--- src/rtl/phy_tx_pkg.sv ---
// Shared types, defaults and sizing helpers for the striped PHY transmitter.
package phy_tx_pkg;

  typedef enum logic {
    ST_SYNC = 1'b0,
    ST_RUN  = 1'b1
  } state_t;

  localparam logic [7:0] IDLE_SYM_DEFAULT = 8'hBC;

  // Ceiling log2; returns 0 for n <= 1.
  function automatic int unsigned clog2(input int unsigned n);
    int unsigned w;
    w = 0;
    while ((64'd1 << w) < 64'(n)) w++;
    return w;
  endfunction

  // Counter width that is never zero.
  function automatic int unsigned cnt_w(input int unsigned n);
    return (clog2(n) > 0) ? clog2(n) : 1;
  endfunction

  // Bytes carried by each lane per input word.
  function automatic int unsigned bpl(input int unsigned data_w, input int unsigned lanes);
    return data_w / (8 * lanes);
  endfunction

  // Cycles per word slot.
  function automatic int unsigned slot_len(input int unsigned data_w, input int unsigned lanes);
    return 8 * bpl(data_w, lanes);
  endfunction

endpackage

--- src/rtl/phy_tx_lane_ser.sv ---
// One lane serialiser: parallel-load / shift-left register, MSB on the wire.
module phy_tx_lane_ser
  import phy_tx_pkg::*;
#(
  parameter int unsigned W = 16
) (
  input  logic         clk_32f,
  input  logic         reset,
  input  logic         load,
  input  logic [W-1:0] load_data,
  output logic         ser_out
);

  logic [W-1:0] shreg_q;
  logic [W-1:0] shreg_d;

  // Load a fresh slot on the boundary, otherwise shift out the next bit.
  always_comb begin
    shreg_d = {shreg_q[W-2:0], 1'b0};
    if (load) shreg_d = load_data;
  end

  // Shift register state.
  always_ff @(posedge clk_32f or posedge reset) begin
    if (reset) shreg_q <= '0;
    else       shreg_q <= shreg_d;
  end

  assign ser_out = shreg_q[W-1];

endmodule

--- src/rtl/phy_tx_lanes.sv ---
// Striped multi-lane PHY transmitter: valid/ready word input, bytes spread
// across LANES serial lanes, idle fill and a post-reset sync phase.
module phy_tx_lanes
  import phy_tx_pkg::*;
#(
  parameter int unsigned DATA_W     = 32,
  parameter int unsigned LANES      = 2,
  parameter logic [7:0]  IDLE_SYM   = IDLE_SYM_DEFAULT,
  parameter int unsigned SYNC_WORDS = 4
) (
  input  logic              clk_32f,
  input  logic              reset,
  input  logic              in_valid,
  input  logic [DATA_W-1:0] in_data,
  output logic              in_ready,
  output logic [LANES-1:0]  lane_out,
  output logic              lane_data_valid,
  output logic              sym_start,
  output logic              sync_done
);

  localparam int unsigned BPL    = bpl(DATA_W, LANES);
  localparam int unsigned SLOT   = slot_len(DATA_W, LANES);
  localparam int unsigned SYM_W  = cnt_w(BPL);
  localparam int unsigned SYNC_W = cnt_w(SYNC_WORDS);
  localparam logic [SYM_W-1:0]  SYM_LAST  = SYM_W'(BPL - 1);
  localparam logic [SYNC_W-1:0] SYNC_LAST = SYNC_W'(SYNC_WORDS - 1);

  logic [2:0]        bit_cnt_q, bit_cnt_d;
  logic [SYM_W-1:0]  sym_cnt_q, sym_cnt_d;
  logic [SYNC_W-1:0] sync_cnt_q, sync_cnt_d;
  state_t            state_q, state_d;
  logic              hold_valid_q, hold_valid_d;
  logic [DATA_W-1:0] hold_data_q, hold_data_d;
  logic              ldv_q, ldv_d;
  logic              sym_start_q, sym_start_d;

  logic              boundary;
  logic              accept;
  logic              send;
  logic [LANES-1:0][SLOT-1:0] load_data;

  // Bit/symbol counters stand in for the old divided clocks; the slot
  // boundary is the last bit of the last symbol of a lane slot.
  always_comb begin
    boundary    = (bit_cnt_q == 3'd7) && (sym_cnt_q == SYM_LAST);
    bit_cnt_d   = bit_cnt_q + 3'd1;
    sym_cnt_d   = sym_cnt_q;
    if (bit_cnt_q == 3'd7) begin
      sym_cnt_d = (sym_cnt_q == SYM_LAST) ? '0 : sym_cnt_q + 1'b1;
    end
    sym_start_d = (bit_cnt_d == 3'd0);
  end

  // Sync FSM: count idle slots after reset, then run forever.
  always_comb begin
    state_d    = state_q;
    sync_cnt_d = sync_cnt_q;
    if (state_q == ST_SYNC && boundary) begin
      if (sync_cnt_q == SYNC_LAST) state_d    = ST_RUN;
      else                         sync_cnt_d = sync_cnt_q + 1'b1;
    end
  end

  assign in_ready  = (state_q == ST_RUN) && !hold_valid_q;
  assign sync_done = (state_q == ST_RUN);

  // One-deep holding register and data-valid flag for the next slot.
  always_comb begin
    accept       = in_valid && in_ready;
    send         = boundary && (state_q == ST_RUN) && hold_valid_q;
    hold_valid_d = hold_valid_q;
    hold_data_d  = hold_data_q;
    if (send) hold_valid_d = 1'b0;
    if (accept) begin
      hold_valid_d = 1'b1;
      hold_data_d  = in_data;
    end
    ldv_d = ldv_q;
    if (boundary) ldv_d = send;
  end

  // Byte i of the word becomes symbol i/LANES of lane i%LANES.
  always_comb begin
    load_data = '0;
    for (int unsigned k = 0; k < LANES; k++) begin
      for (int unsigned j = 0; j < BPL; j++) begin
        if (send) load_data[k][SLOT-1-8*j -: 8] = hold_data_q[DATA_W-1-8*(j*LANES+k) -: 8];
        else      load_data[k][SLOT-1-8*j -: 8] = IDLE_SYM;
      end
    end
  end

  // Control state registers.
  always_ff @(posedge clk_32f or posedge reset) begin
    if (reset) begin
      bit_cnt_q    <= 3'd7;
      sym_cnt_q    <= SYM_LAST;
      sync_cnt_q   <= '0;
      state_q      <= ST_SYNC;
      hold_valid_q <= 1'b0;
      hold_data_q  <= '0;
      ldv_q        <= 1'b0;
      sym_start_q  <= 1'b0;
    end else begin
      bit_cnt_q    <= bit_cnt_d;
      sym_cnt_q    <= sym_cnt_d;
      sync_cnt_q   <= sync_cnt_d;
      state_q      <= state_d;
      hold_valid_q <= hold_valid_d;
      hold_data_q  <= hold_data_d;
      ldv_q        <= ldv_d;
      sym_start_q  <= sym_start_d;
    end
  end

  assign lane_data_valid = ldv_q;
  assign sym_start       = sym_start_q;

  for (genvar k = 0; k < LANES; k++) begin : g_lane
    phy_tx_lane_ser #(.W(SLOT)) u_ser (
      .clk_32f   (clk_32f),
      .reset     (reset),
      .load      (boundary),
      .load_data (load_data[k]),
      .ser_out   (lane_out[k])
    );
  end

endmodule

--- config.mk ---
export PLATFORM = ihp-sg13g2
export DESIGN_NAME = phy_tx_lanes
export DESIGN_NICKNAME = d
export VERILOG_FILES = /design/src/rtl/phy_tx_pkg.sv /design/src/rtl/phy_tx_lane_ser.sv /design/src/rtl/phy_tx_lanes.sv
export SDC_FILE = /design/constraint.sdc
export NUM_CORES = 1
export LEC_CHECK = 0
export BUFFER_PORTS_ARGS = -buffer_cell sg13g2_buf_4
export CORE_MARGIN = 22
export CORE_UTILIZATION = 45
export CTS_BUF_LIST = sg13g2_buf_8
export DETAILED_ROUTE_END_ITERATION = 12
export PLACE_DENSITY = 0.7
export SLEW_MARGIN = 20
export SYNTH_ARGS = -nofsm -noshare
export SYNTH_HDL_FRONTEND = slang
export SYNTH_HIERARCHICAL = 1
export SYNTH_SLANG_ARGS = --single-unit
--- constraint.sdc ---
create_clock -name clk_32f -period 1.8 [get_ports clk_32f]
set_clock_uncertainty 0.2 [all_clocks]
set_input_delay 0.36 -clock clk_32f [delete_from_list [all_inputs] [get_ports clk_32f]]
set_output_delay 0.36 -clock clk_32f [all_outputs]
set_load 0.02 [all_outputs]
After elaboration in Yosys (flattened, before gate mapping)
Index checks and enable logic that the tools add are counted.
Operators by class
  $add $sub $neg: 3
  eq/ne operators: 2
  mux-type cells: 9
  bitwise operators: 2
  reduce and logical (&&, ||, !) cells: 11
Operator list (count)
  $mux 16: 2
  $mux 8: 4
  $logic_and 1x1->1: 6
  $reduce_and 2->1: 2
  $add 3x1->3 const B: 1
  $eq 3x3->1 const B: 1
  $logic_not 3->1: 1
  $mux 1: 3
  $add 2x1->2 const B: 1
  $eq 2x2->1 const B: 1
  $not 1->1: 2
  $reduce_bool 2->1: 1
  $add 1x1->1 const B: 1
  $logic_not 1->1: 1
Storage, ports and cells
  flip-flop bits (word level): 74
  bits of input ports: 35
  output and inout bits: 6
  word-level logic and storage cells: 37

Logic depth before layout (Yosys ltp)
Gate-level depths: netlist (run 1).
  depth after elaboration: 6
  depth in mapped cells: 6
  mapped depth without buffers: 4

By module
Netlist (run 1), hierarchy kept.
By module, submodules not included
  phy_tx_lanes: instances 1, cells each 136, area each 3311.3 um^2, sequential area each 2057.5 um^2
  phy_tx_lane_ser: instances 2, cells each 35, area each 1172.1 um^2, sequential area each 783.8 um^2

Worst setup path after synthesis (run 1)
Ideal clock, no wire load.
  path type: register to register
  start point: reg bit_cnt_q[0]
  end point: reg g_lane[0].u_ser.shreg_q[13]
  setup time: 123 ps
  data arrival time: 1162 ps
  data required time: 1477 ps
  setup slack: 315 ps
  stages on the path, launching flop included: 7
  buffers on the path: 2
  clock period less this slack: 1485 ps
  cell sequence: dfrbpq_1 -> nor4_2 -> and3_1 -> buf_8 -> buf_8 -> nand2b_1 -> mux2_2
RTL lines
  from (decl): line phy_tx_lanes.sv:29  | logic [2:0] bit_cnt_q, bit_cnt_d;
  from (signal assigned): line phy_tx_lanes.sv:106  | bit_cnt_q <= bit_cnt_d;
  to (signal assigned): line phy_tx_lane_ser.sv:26  | else shreg_q <= shreg_d;
  to (decl): line phy_tx_lane_ser.sv:14  | logic [W-1:0] shreg_q;

Worst setup path after layout (run 1)
  start point: reg bit_cnt_q[0]
  end point: reg g_lane[0].u_ser.shreg_q[3]
On the way
  longest elaborated chain between the ends: 6
Ends and longest elaborated chain
  $eq 3x3->1 (*): line phy_tx_lanes.sv:46  | boundary = (bit_cnt_q == 3'd7) && (sym_cnt_q == SYM_LAST);
  $logic_and 1x1->1 (*): line phy_tx_lanes.sv:46
  net boundary: line phy_tx_lanes.sv:38  | logic boundary;
  $logic_and 1x1->1 (2 in series): line phy_tx_lanes.sv:71  | send = boundary && (state_q == ST_RUN) && hold_valid_q;
  $mux 8: line phy_tx_lanes.sv:88  | if (send) load_data[k][SLOT-1-8*j -: 8] = hold_data_q[DATA_W-1-8*(j*LANES+k) -: 8];
  $mux 16 (*): line phy_tx_lane_ser.sv:20  | if (load) shreg_d = load_data;
  net g_lane[0].u_ser.shreg_d[3]: line phy_tx_lane_ser.sv:15  | logic [W-1:0] shreg_d;
Mark *: on every way through the listed nets, which the timed path passes. The rest lies on a longest branch.
A chain may end at the register's enable or synchronous reset.

==> impl_metrics.json, run 1 <==
{
  "status": "finished, violations left",
  "violations": "max-fanout violations",
  "initialDrtViolationCount": 47,
  "finalInstanceArea_mm2": 0.00654,
  "end_kind": "register",
  "core_region_area_mm2": 0.0123,
  "instances_no_fill": 284,
  "design.die.area_mm2": 0.0244,
  "synth_area_mm2": 0.00566,
  "port_buffers": 40,
  "fin_ws_ns": 0.212,
  "grt_max_degree": 17,
  "yosysWarnings": 5,
  "grt_util_metal4_pct": 0,
  "cts.path.max_buffers": 2,
  "r2r-start": "bit_cnt_q[0]",
  "final_nets": 315,
  "syn-num-nets": 241,
  "grt_pass1_vias": 1832,
  "clock-sinks": 74,
  "fmax_ghz": 0.630,
  "grt_overflow_total": 0,
  "postPlaceCellArea_mm2": 0.00611,
  "vias": 1607,
  "dp.cells": 261,
  "arrival_ns": 1.49,
  "slew_violations": 0,
  "drive_gt1_share_pct": 26.4,
  "ys_seq_area_share_pct": 64.1,
  "path_buf_inv": 3,
  "fanout_violations": 1,
  "pin_count": 41,
  "final.min_clock_period_ns": 1.59,
  "cts-resized-gates": 0,
  "cts_max_level": 4,
  "die_w_um": 156,
  "post-cts-setup-buffers": 0,
  "syn-mean-instance-area_um2": 27.5,
  "grt_use_total_pct": 4.54,
  "clkTransAtPathRegs_ns": 0.03,
  "dp_slack_ns": 0.215,
  "rows": 29,
  "reg2reg_depth": 5,
  "relSlewSlack_pct": 90.7,
  "synth.distinct_cells": 18,
  "worstSetupStartpointType": "register",
  "min_to": "sym_cnt_q",
  "syn_inst": 206,
  "n_antenna_cell": 0,
  "grt_pass1_wl_um": 11700,
  "critPathMaxFanout": 8,
  "antenna_found_initial": 0,
  "hold-worst-slack_ns": 0.0834,
  "routedWlPerCell_um": 26.7,
  "cts_buffers": 17,
  "viasPerCell": 5.66,
  "path_cells": "nor4_2 > buf_1 > buf_1 > buf_1 > mux2_2",
  "cap_violations": 0,
  "critPathMostFrequentCell": "buf_1",
  "nFillCells": 629,
  "insertion_delay_ns": 0.22,
  "ys_ff_latch": 74,
  "worstSetupPathType": "reg -> reg",
  "top_usage_layer": "Metal2",
  "cts.hold.buffers_added": 0,
  "drt-total-wl_um": 7580,
  "worstPathRequired_ns": 1.70,
  "crit_family": "buffers and inverters",
  "drtAntennaViolNets": 0,
  "start_util_pct": 46.1,
  "first_pass_iters": 4,
  "clock-root-buffer": "buf_8",
  "rrSetupSlack_ns": 0.21,
  "timing.final.crit_share_pct": 88.2,
  "cpMaxStageDelayCell": "buf_1",
  "dp_hpwl_um": 5740,
  "min_path_type": "reg -> reg",
  "max_stage_delay_ns": 0.23,
  "hold_violations": 0,
  "setup_viol": 0,
  "worstReg2RegEnd": "g_lane[0].u_ser/shreg_q[3]",
  "grt.metal2_usage_pct": 10.5,
  "hp-start": "sym_cnt_q",
  "drc": 0,
  "tap_cells": 0,
  "gp_congestion": 0.499,
  "utilization_pct": 53.4,
  "gr-usage-metal3_pct": 7.97,
  "power.leakage_nw": 409,
  "cts_tree": "done",
  "area_growth_pct": 15.7,
  "min_path_cells": 1,
  "power_density_mw_per_mm2": 508,
  "rsz0062_at_grt": "false",
  "chipHeight_um": 156,
  "worstMarginPinSlew_ns": 0.234,
  "ir_worst_vdd_mv": 7.72,
  "power_mw": 3.33,
  "fin_tns_setup_ns": 0
}
-- registers in the layout, summed over array words and instances (netlist names) --
signal,flops
bit_cnt_q,3
g_lane.u_ser/shreg_q,32
hold_data_q,32
hold_valid_q,1
lane_data_valid,1
sym_cnt_q,1
sym_start,1
sync_cnt_q,2
sync_done,1
-- kinds of logic (layout without fill, tap and decap cells) --
group,after synthesis,count (layout),synth area share [%]
muxes,63,63,20.6
and+or+nand+nor,45,45,7.44
buffers and inverters,18,96,6.71
xor gates and xnor gates,2,2,0.513
AOI/OAI and AO/OA,4,4,0.642
DFF,74,74,64.1
-- worst register-to-register path, delay by kind of cell (launching register included) --
kind,cells,stage delay [ns]
mux,1,0.23
buf+inv,3,0.63
simple gates,1,0.19
flops,1,0.22
-- cell usage in the layout, fill, tap and decap left out, drive strengths merged, types with 4 or more instances in the layout --
master  synthesis  routed
nand2b         23      23
buf            11      83
dfrbpq         74      74
mux2           63      63
nand2           4       4
inv             7      13
and2           14      14
o21ai           4       4
-- routing by layer --
metal | vias to the layer above | routed length [um]
Metal2 | 692 | 3980
Metal4 | 0 | 32
Metal1 | 911 | -
Metal3 | 4 | 3570
Metal5 | - | 0
-- synthesized netlist by cell type --
master	number	area, um^2
and2_1	14	127
and3_1	1	12.7
buf_16	5	227
buf_4	3	43.5
buf_8	3	70.8
dfrbpq_1	74	3630
inv_1	7	38.1
mux2_1	51	925
mux2_2	12	240
nand2_1	3	21.8
nand2_2	1	10.9
nand2b_1	23	209
nor2b_1	1	9.07
nor3_1	1	9.07
nor4_2	1	21.8
o21ai_1	4	36.3
xnor2_1	1	14.5
xor2_1	1	14.5
-- final cells by class --
class	count	area, um^2	area share, %
clock buffers	17	401	6.13
multi-input cells	114	1650	25.2
flip-flops and latches	74	3630	55.4
repair buffers	66	797	12.2
clock inverters	6	32.7	0.499
inverters	7	38.1	0.582
-- worst max path at each step --
stage / start / to / cells past startpoint
detailed placement: bit_cnt_q[0] / g_lane[0].u_ser/shreg_q[4] / 5
floorplan: reset / bit_cnt_q[0] / 1
global route: bit_cnt_q[0] / g_lane[0].u_ser/shreg_q[3] / 5
global placement: bit_cnt_q[0] / g_lane[0].u_ser/shreg_q[4] / 5
CTS: bit_cnt_q[0] / g_lane[0].u_ser/shreg_q[3] / 5
finish: bit_cnt_q[0] / g_lane[0].u_ser/shreg_q[3] / 5
-- report_power, final --
group / total (mW) / internal, mW / switching [mW]
logic: 0.0687 / 0.0404 / 0.0282
registers: 2.14 / 2.14 / 0
clock network: 1.12 / 0.695 / 0.420
Power figures use the tool's default switching activity.
==> run 2: changes to the inputs <==
==> constraint.sdc (replaced) <==
create_clock -name clk_32f -period 1.6 [get_ports clk_32f]
set_clock_uncertainty 0.2 [all_clocks]
set_input_delay 0.32 -clock clk_32f [delete_from_list [all_inputs] [get_ports clk_32f]]
set_output_delay 0.32 -clock clk_32f [all_outputs]
set_load 0.02 [all_outputs]
==> impl_metrics.json, run 2 (same netlist as run 1, synthesis figures left out) <==
{
  "fin_tns_setup_ns": 0,
  "worstReg2RegEnd": "sync_cnt_q[0]",
  "postPlaceCellArea_mm2": 0.00615,
  "arrival_ns": 1.31,
  "area_growth_pct": 16.3,
  "final_nets": 316,
  "wl_metal4_um": 37,
  "design.die.area_mm2": 0.0244,
  "worstMarginPinSlew_ns": 0.244,
  "chipHeight_um": 156,
  "gp_congestion": 0.498,
  "top_regs": "g_lane.u_ser/shreg_q (32), hold_data_q (32), bit_cnt_q (3)",
  "cts.path.max_buffers": 2,
  "clock-sinks": 74,
  "relSlewSlack_pct": 90.3,
  "cts-resized-gates": 0,
  "instances_no_fill": 285,
  "vias": 1624,
  "dp.cells": 262,
  "start_util_pct": 46.1,
  "first_pass_iters": 4,
  "dp_slack_ns": 0.192,
  "violations": "max-fanout violations",
  "hp-start": "in_data[5]",
  "ir_worst_vdd_mv": 3.01,
  "multi_input_area_mm2": 0.00165,
  "end_kind": "register",
  "hold-worst-slack_ns": 0.0858,
  "rows": 29,
  "grt_overflow_total": 0,
  "drt-total-wl_um": 7710,
  "grt_max_degree": 17,
  "post-cts-setup-buffers": 0,
  "power.leakage_nw": 402,
  "route.metal3.wl_um": 3530,
  "die_w_um": 156,
  "antenna_found_initial": 0,
  "rrSetupSlack_ns": 0.20,
  "seqCellArea_mm2": 0.00363,
  "nFillCells": 650,
  "drtAntennaViolNets": 0,
  "fmax_ghz": 0.712,
  "worstSetupStartpointType": "register",
  "finalInstanceArea_mm2": 0.00658,
  "dp_hpwl_um": 5740,
  "fanout_violations": 1,
  "setup_viol": 0,
  "layout_commonest_cell": "dfrbpq_1",
  "min_path_type": "in -> reg",
  "hold_violations": 0,
  "final_cell_mix": "dfrbpq_1 (74), mux2_1 (51), buf_4 (40)",
  "routedWlPerCell_um": 27.0,
  "cap_violations": 0,
  "power_mw": 3.75,
  "clock-root-buffer": "buf_8",
  "drive_gt1_share_pct": 27.0,
  "grt_use_total_pct": 4.68,
  "power_density_mw_per_mm2": 569,
  "min_to": "hold_data_q[5]",
  "initialDrtViolationCount": 69,
  "pin_count": 41,
  "cts.hold.buffers_added": 0,
  "tap_cells": 0,
  "worstSetupPathType": "reg -> reg",
  "cts_tree": "done",
  "grt_pass1_wl_um": 12200,
  "critPathMaxFanout": 8,
  "cts_max_level": 4,
  "utilization_pct": 53.7,
  "status": "finished, violations left",
  "worstPathRequired_ns": 1.50,
  "fin_ws_ns": 0.196,
  "viasPerCell": 5.70,
  "rsz0062_at_grt": "false",
  "timing.final.crit_share_pct": 87.8,
  "final.min_clock_period_ns": 1.40,
  "reg2reg_depth": 5,
  "r2r-start": "bit_cnt_q[0]",
  "core_region_area_mm2": 0.0123,
  "min_path_cells": 2,
  "slew_violations": 0,
  "drc": 0,
  "grt_pass1_vias": 1863,
  "n_antenna_cell": 0,
  "cts_buffers": 17,
  "port_buffers": 40,
  "insertion_delay_ns": 0.22,
  "wl_metal2_um": 4140,
  "clkTransAtPathRegs_ns": 0.03
}
[run 2: worst max path at each step]
stage | start | endpoint | cells after the start
after detailed placement | bit_cnt_q[0] | g_lane[1].u_ser/shreg_q[15] | 4
after global routing | bit_cnt_q[0] | sync_cnt_q[0] | 5
after global placement | bit_cnt_q[0] | g_lane[1].u_ser/shreg_q[13] | 4
after floorplan | bit_cnt_q[0] | g_lane[0].u_ser/shreg_q[13] | 6
final | bit_cnt_q[0] | sync_cnt_q[0] | 5
after CTS | bit_cnt_q[0] | sync_cnt_q[0] | 5
[run 2: cell type report]
cell class	instances	share of cell area (%)
flip-flops and latches	74	55.1
multi-input cells	114	25.1
clock buffers	17	6.09
clock inverters	6	0.496
repair buffers	67	12.6
inverters	7	0.579
[run 2: report_power, final]
| part | switching, mW | internal (mW) |
|---|---|---|
| Combinational | 0.0324 | 0.0489 |
| Clock | 0.473 | 0.782 |
| Sequential | 0 | 2.41 |
[run 2: layer usage]
layer	GRT usage, %	share of wire, %	vias to the layer above
Metal4	0	0.48	0
Metal3	7.75	46	4
Metal2	11.4	54	713
Metal1	-	-	907
Metal5	0	0	-
[run 2: critical path, stage by stage, from the launching register on]
cell and delay [ns]:
dfrbpq_1 0.22, nor4_2 0.17, buf_1 0.18, buf_1 0.21, nand2_1 0.12, mux2_1 0.16
==> run 3: changes to the inputs <==
--- a/config.mk
+++ b/config.mk
@@ -5,12 +5,12 @@
 export SDC_FILE = /design/constraint.sdc
 export NUM_CORES = 1
 export LEC_CHECK = 0
+export ABC_AREA = 1
 export BUFFER_PORTS_ARGS = -buffer_cell sg13g2_buf_4
-export CORE_MARGIN = 22
 export CORE_UTILIZATION = 45
 export CTS_BUF_LIST = sg13g2_buf_8
 export DETAILED_ROUTE_END_ITERATION = 12
-export PLACE_DENSITY = 0.7
+export PLACE_DENSITY = 0.69
 export SLEW_MARGIN = 20
 export SYNTH_ARGS = -nofsm -noshare
 export SYNTH_HDL_FRONTEND = slang
==> constraint.sdc (replaced) <==
create_clock -name clk_32f -period 1.6 [get_ports clk_32f]
set_clock_uncertainty 0.2 [all_clocks]
set_input_delay 0.08 -clock clk_32f [delete_from_list [all_inputs] [get_ports clk_32f]]
set_output_delay 0.08 -clock clk_32f [all_outputs]
set_load 0.02 [all_outputs]
==> impl_metrics.json, run 3 <==
{
  "syn_inst": 349,
  "drc": 0,
  "grt_max_degree": 17,
  "synth_area_mm2": 0.00629,
  "area_growth_pct": 23.0,
  "status": "finished, violations left",
  "clkTransAtPathRegs_ns": 0.03,
  "final_nets": 498,
  "antenna_found_initial": 0,
  "grt_pass1_wl_um": 15200,
  "pin_count": 41,
  "die_w_um": 153,
  "dp.cells": 409,
  "tap_cells": 0,
  "n_antenna_cell": 0,
  "finalInstanceArea_mm2": 0.00774,
  "worstSetupStartpointType": "register",
  "final.min_clock_period_ns": 1.48,
  "yosys.area.top_type_share_pct": 57.6,
  "min_path_type": "in -> reg",
  "first_pass_iters": 4,
  "vias": 2361,
  "relSlewSlack_pct": 90.4,
  "start_util_pct": 47.2,
  "cts.path.max_buffers": 2,
  "cap_violations": 0,
  "synth_mux_area_share_pct": 0,
  "routedWlPerCell_um": 19.7,
  "synth_comb_area_leader": "simple AND/OR/NAND/NOR gates",
  "clock-root-buffer": "buf_8",
  "instances_no_fill": 467,
  "top_regs": "g_lane.u_ser/shreg_q (32), hold_data_q (32), bit_cnt_q (3)",
  "initialDrtViolationCount": 104,
  "end_kind": "register",
  "viasPerCell": 5.06,
  "cts_buffers": 17,
  "postPlaceCellArea_mm2": 0.00673,
  "drtAntennaViolNets": 0,
  "yosysWarnings": 5,
  "drive_gt1_share_pct": 30.2,
  "worstSetupPathType": "reg -> reg",
  "ys_ff_latch": 74,
  "power_density_mw_per_mm2": 481,
  "drt-total-wl_um": 9210,
  "clock-sinks": 74,
  "gp_congestion": 0.497,
  "final_cell_mix": "dfrbpq_1 (74), nand2_1 (71), nand2_2 (54)",
  "synth-xor-area-share_pct": 0.692,
  "syn-num-nets": 384,
  "timing.final.crit_share_pct": 92.8,
  "grt_overflow_total": 0,
  "syn-mean-instance-area_um2": 18.0,
  "slew_violations": 0,
  "design.die.area_mm2": 0.0235,
  "port_buffers": 40,
  "worstPathRequired_ns": 1.50,
  "chipHeight_um": 153,
  "cts_tree": "done",
  "layout_commonest_cell": "dfrbpq_1",
  "grt_pass1_vias": 2566,
  "insertion_delay_ns": 0.22,
  "synth_area_leaders": "dfrbpq_1 (58%), nand2_2 (9.2%), nand2_1 (8.3%), buf_16 (4.3%), inv_1 (3.8%)",
  "fanout_violations": 1,
  "synth_compound_area_share_pct": 4.90,
  "rows": 30,
  "arrival_ns": 1.39,
  "power.leakage_nw": 411,
  "critPathMaxFanout": 6,
  "yosys.area.top_type": "dfrbpq_1",
  "core_region_area_mm2": 0.0133,
  "dp_hpwl_um": 6630,
  "synth_simple_gate_area_share_pct": 24.8,
  "setup_viol": 0,
  "synth_common_cells": "dfrbpq_1 (74), nand2_1 (72), nand2_2 (53), inv_1 (44), nor2_1 (24)",
  "worstMarginPinSlew_ns": 0.242,
  "synth_flop_cell": "dfrbpq_1",
  "fmax_ghz": 0.674,
  "grt_use_total_pct": 5.74,
  "violations": "max-fanout violations",
  "synth.distinct_cells": 20,
  "ir_worst_vdd_mv": 7.11,
  "cts_max_level": 4,
  "power_mw": 3.72,
  "hold_violations": 0,
  "ys_seq_area_share_pct": 57.6,
  "rsz0062_at_grt": "false",
  "yosysMostFrequentCell": "dfrbpq_1",
  "fin_tns_setup_ns": 0
}
run 3: changes by cell type after synthesis, sizes merged, moves of 3 or more:
cell,previous run,this run
and2,14,0
nand2b,23,7
nor2,0,33
buf,11,17
o21ai,4,12
nand2,4,125
inv,7,48
a21oi,0,22
nand4,0,3
mux2,63,0
run 3: through the flow:
| step | utilization [%] | setup WS, ns | hold slack (ns) |
|---|---|---|---|
| 5_1_grt | 58.0 | 0.00387 | 0.0290 |
| 2_1_floorplan | - | 0.380 | -0.00976 |
| 3_3_place_gp | 50.4 | 0.255 | 0.0541 |
| 4_1_cts | 58.0 | 0.0452 | 0.0723 |
| 3_5_place_dp | 50.4 | 0.229 | 0.0562 |
| 6_report | 58.0 | 0.116 | 0.0217 |
run 3: metal layers:
layer,up-vias,wire [um],GRT usage [%]
Metal5,-,0,0
Metal2,986,4890,14.3
Metal3,36,4190,9.26
Metal1,1339,-,-
Metal4,0,130,0
run 3: cells by family after synthesis:
kind of cell,count (synthesis)
AND/OR/NAND/NOR,173
flip-flops,74
buffers and inverters,65
AO/OA/AOI/OAI,34
XOR/XNOR,3
run 3: worst paths after layout:
path,startpoint,to,slack (ns),cells past startpoint
min reg2reg,g_lane[0].u_ser/shreg_q[6],g_lane[0].u_ser/shreg_q[7],0.07,2
min in group asynchronous,reset,g_lane[1].u_ser/shreg_q[6],0.37,3
max in group asynchronous,reset,hold_data_q[0],0.37,5
min,in_valid,hold_data_q[21],0.02,4
max reg2reg,sync_done,hold_data_q[1],0.12,7
max,sync_done,hold_data_q[1],0.12,7
run 3: timing repair:
item / 4_1_cts / 5_1_grt
gates resized for setup: 0 / 1
endpoints found under the hold margin: 36 / 0
setup buffers: 0 / 0
endpoints found under the setup margin: 0 / 2
hold buffers: 35 / 0
run 3: power breakdown:
group | switching [mW] | internal, mW | total (mW)
Sequential | 0 | 2.33 | 2.33
Combinational | 0.0435 | 0.0883 | 0.132
Clock | 0.478 | 0.783 | 1.26
run 3: layout make-up:
cell class	count	area (um^2)
clock buffers	17	401
inverters	48	301
fillers	703	5600
clock inverters	6	32.7
multi-input cells	210	1910
repair buffers	112	1460
flip-flops and latches	74	3630
run 3: worst max-delay path, stage by stage (launching register included):
cell	delay, ns
dfrbpq_1	0.20
inv_2	0.06
nor2_1	0.11
nand2_2	0.15
buf_1	0.14
nand2_1	0.05
o21ai_1	0.05
dlygate4sd3_1	0.39
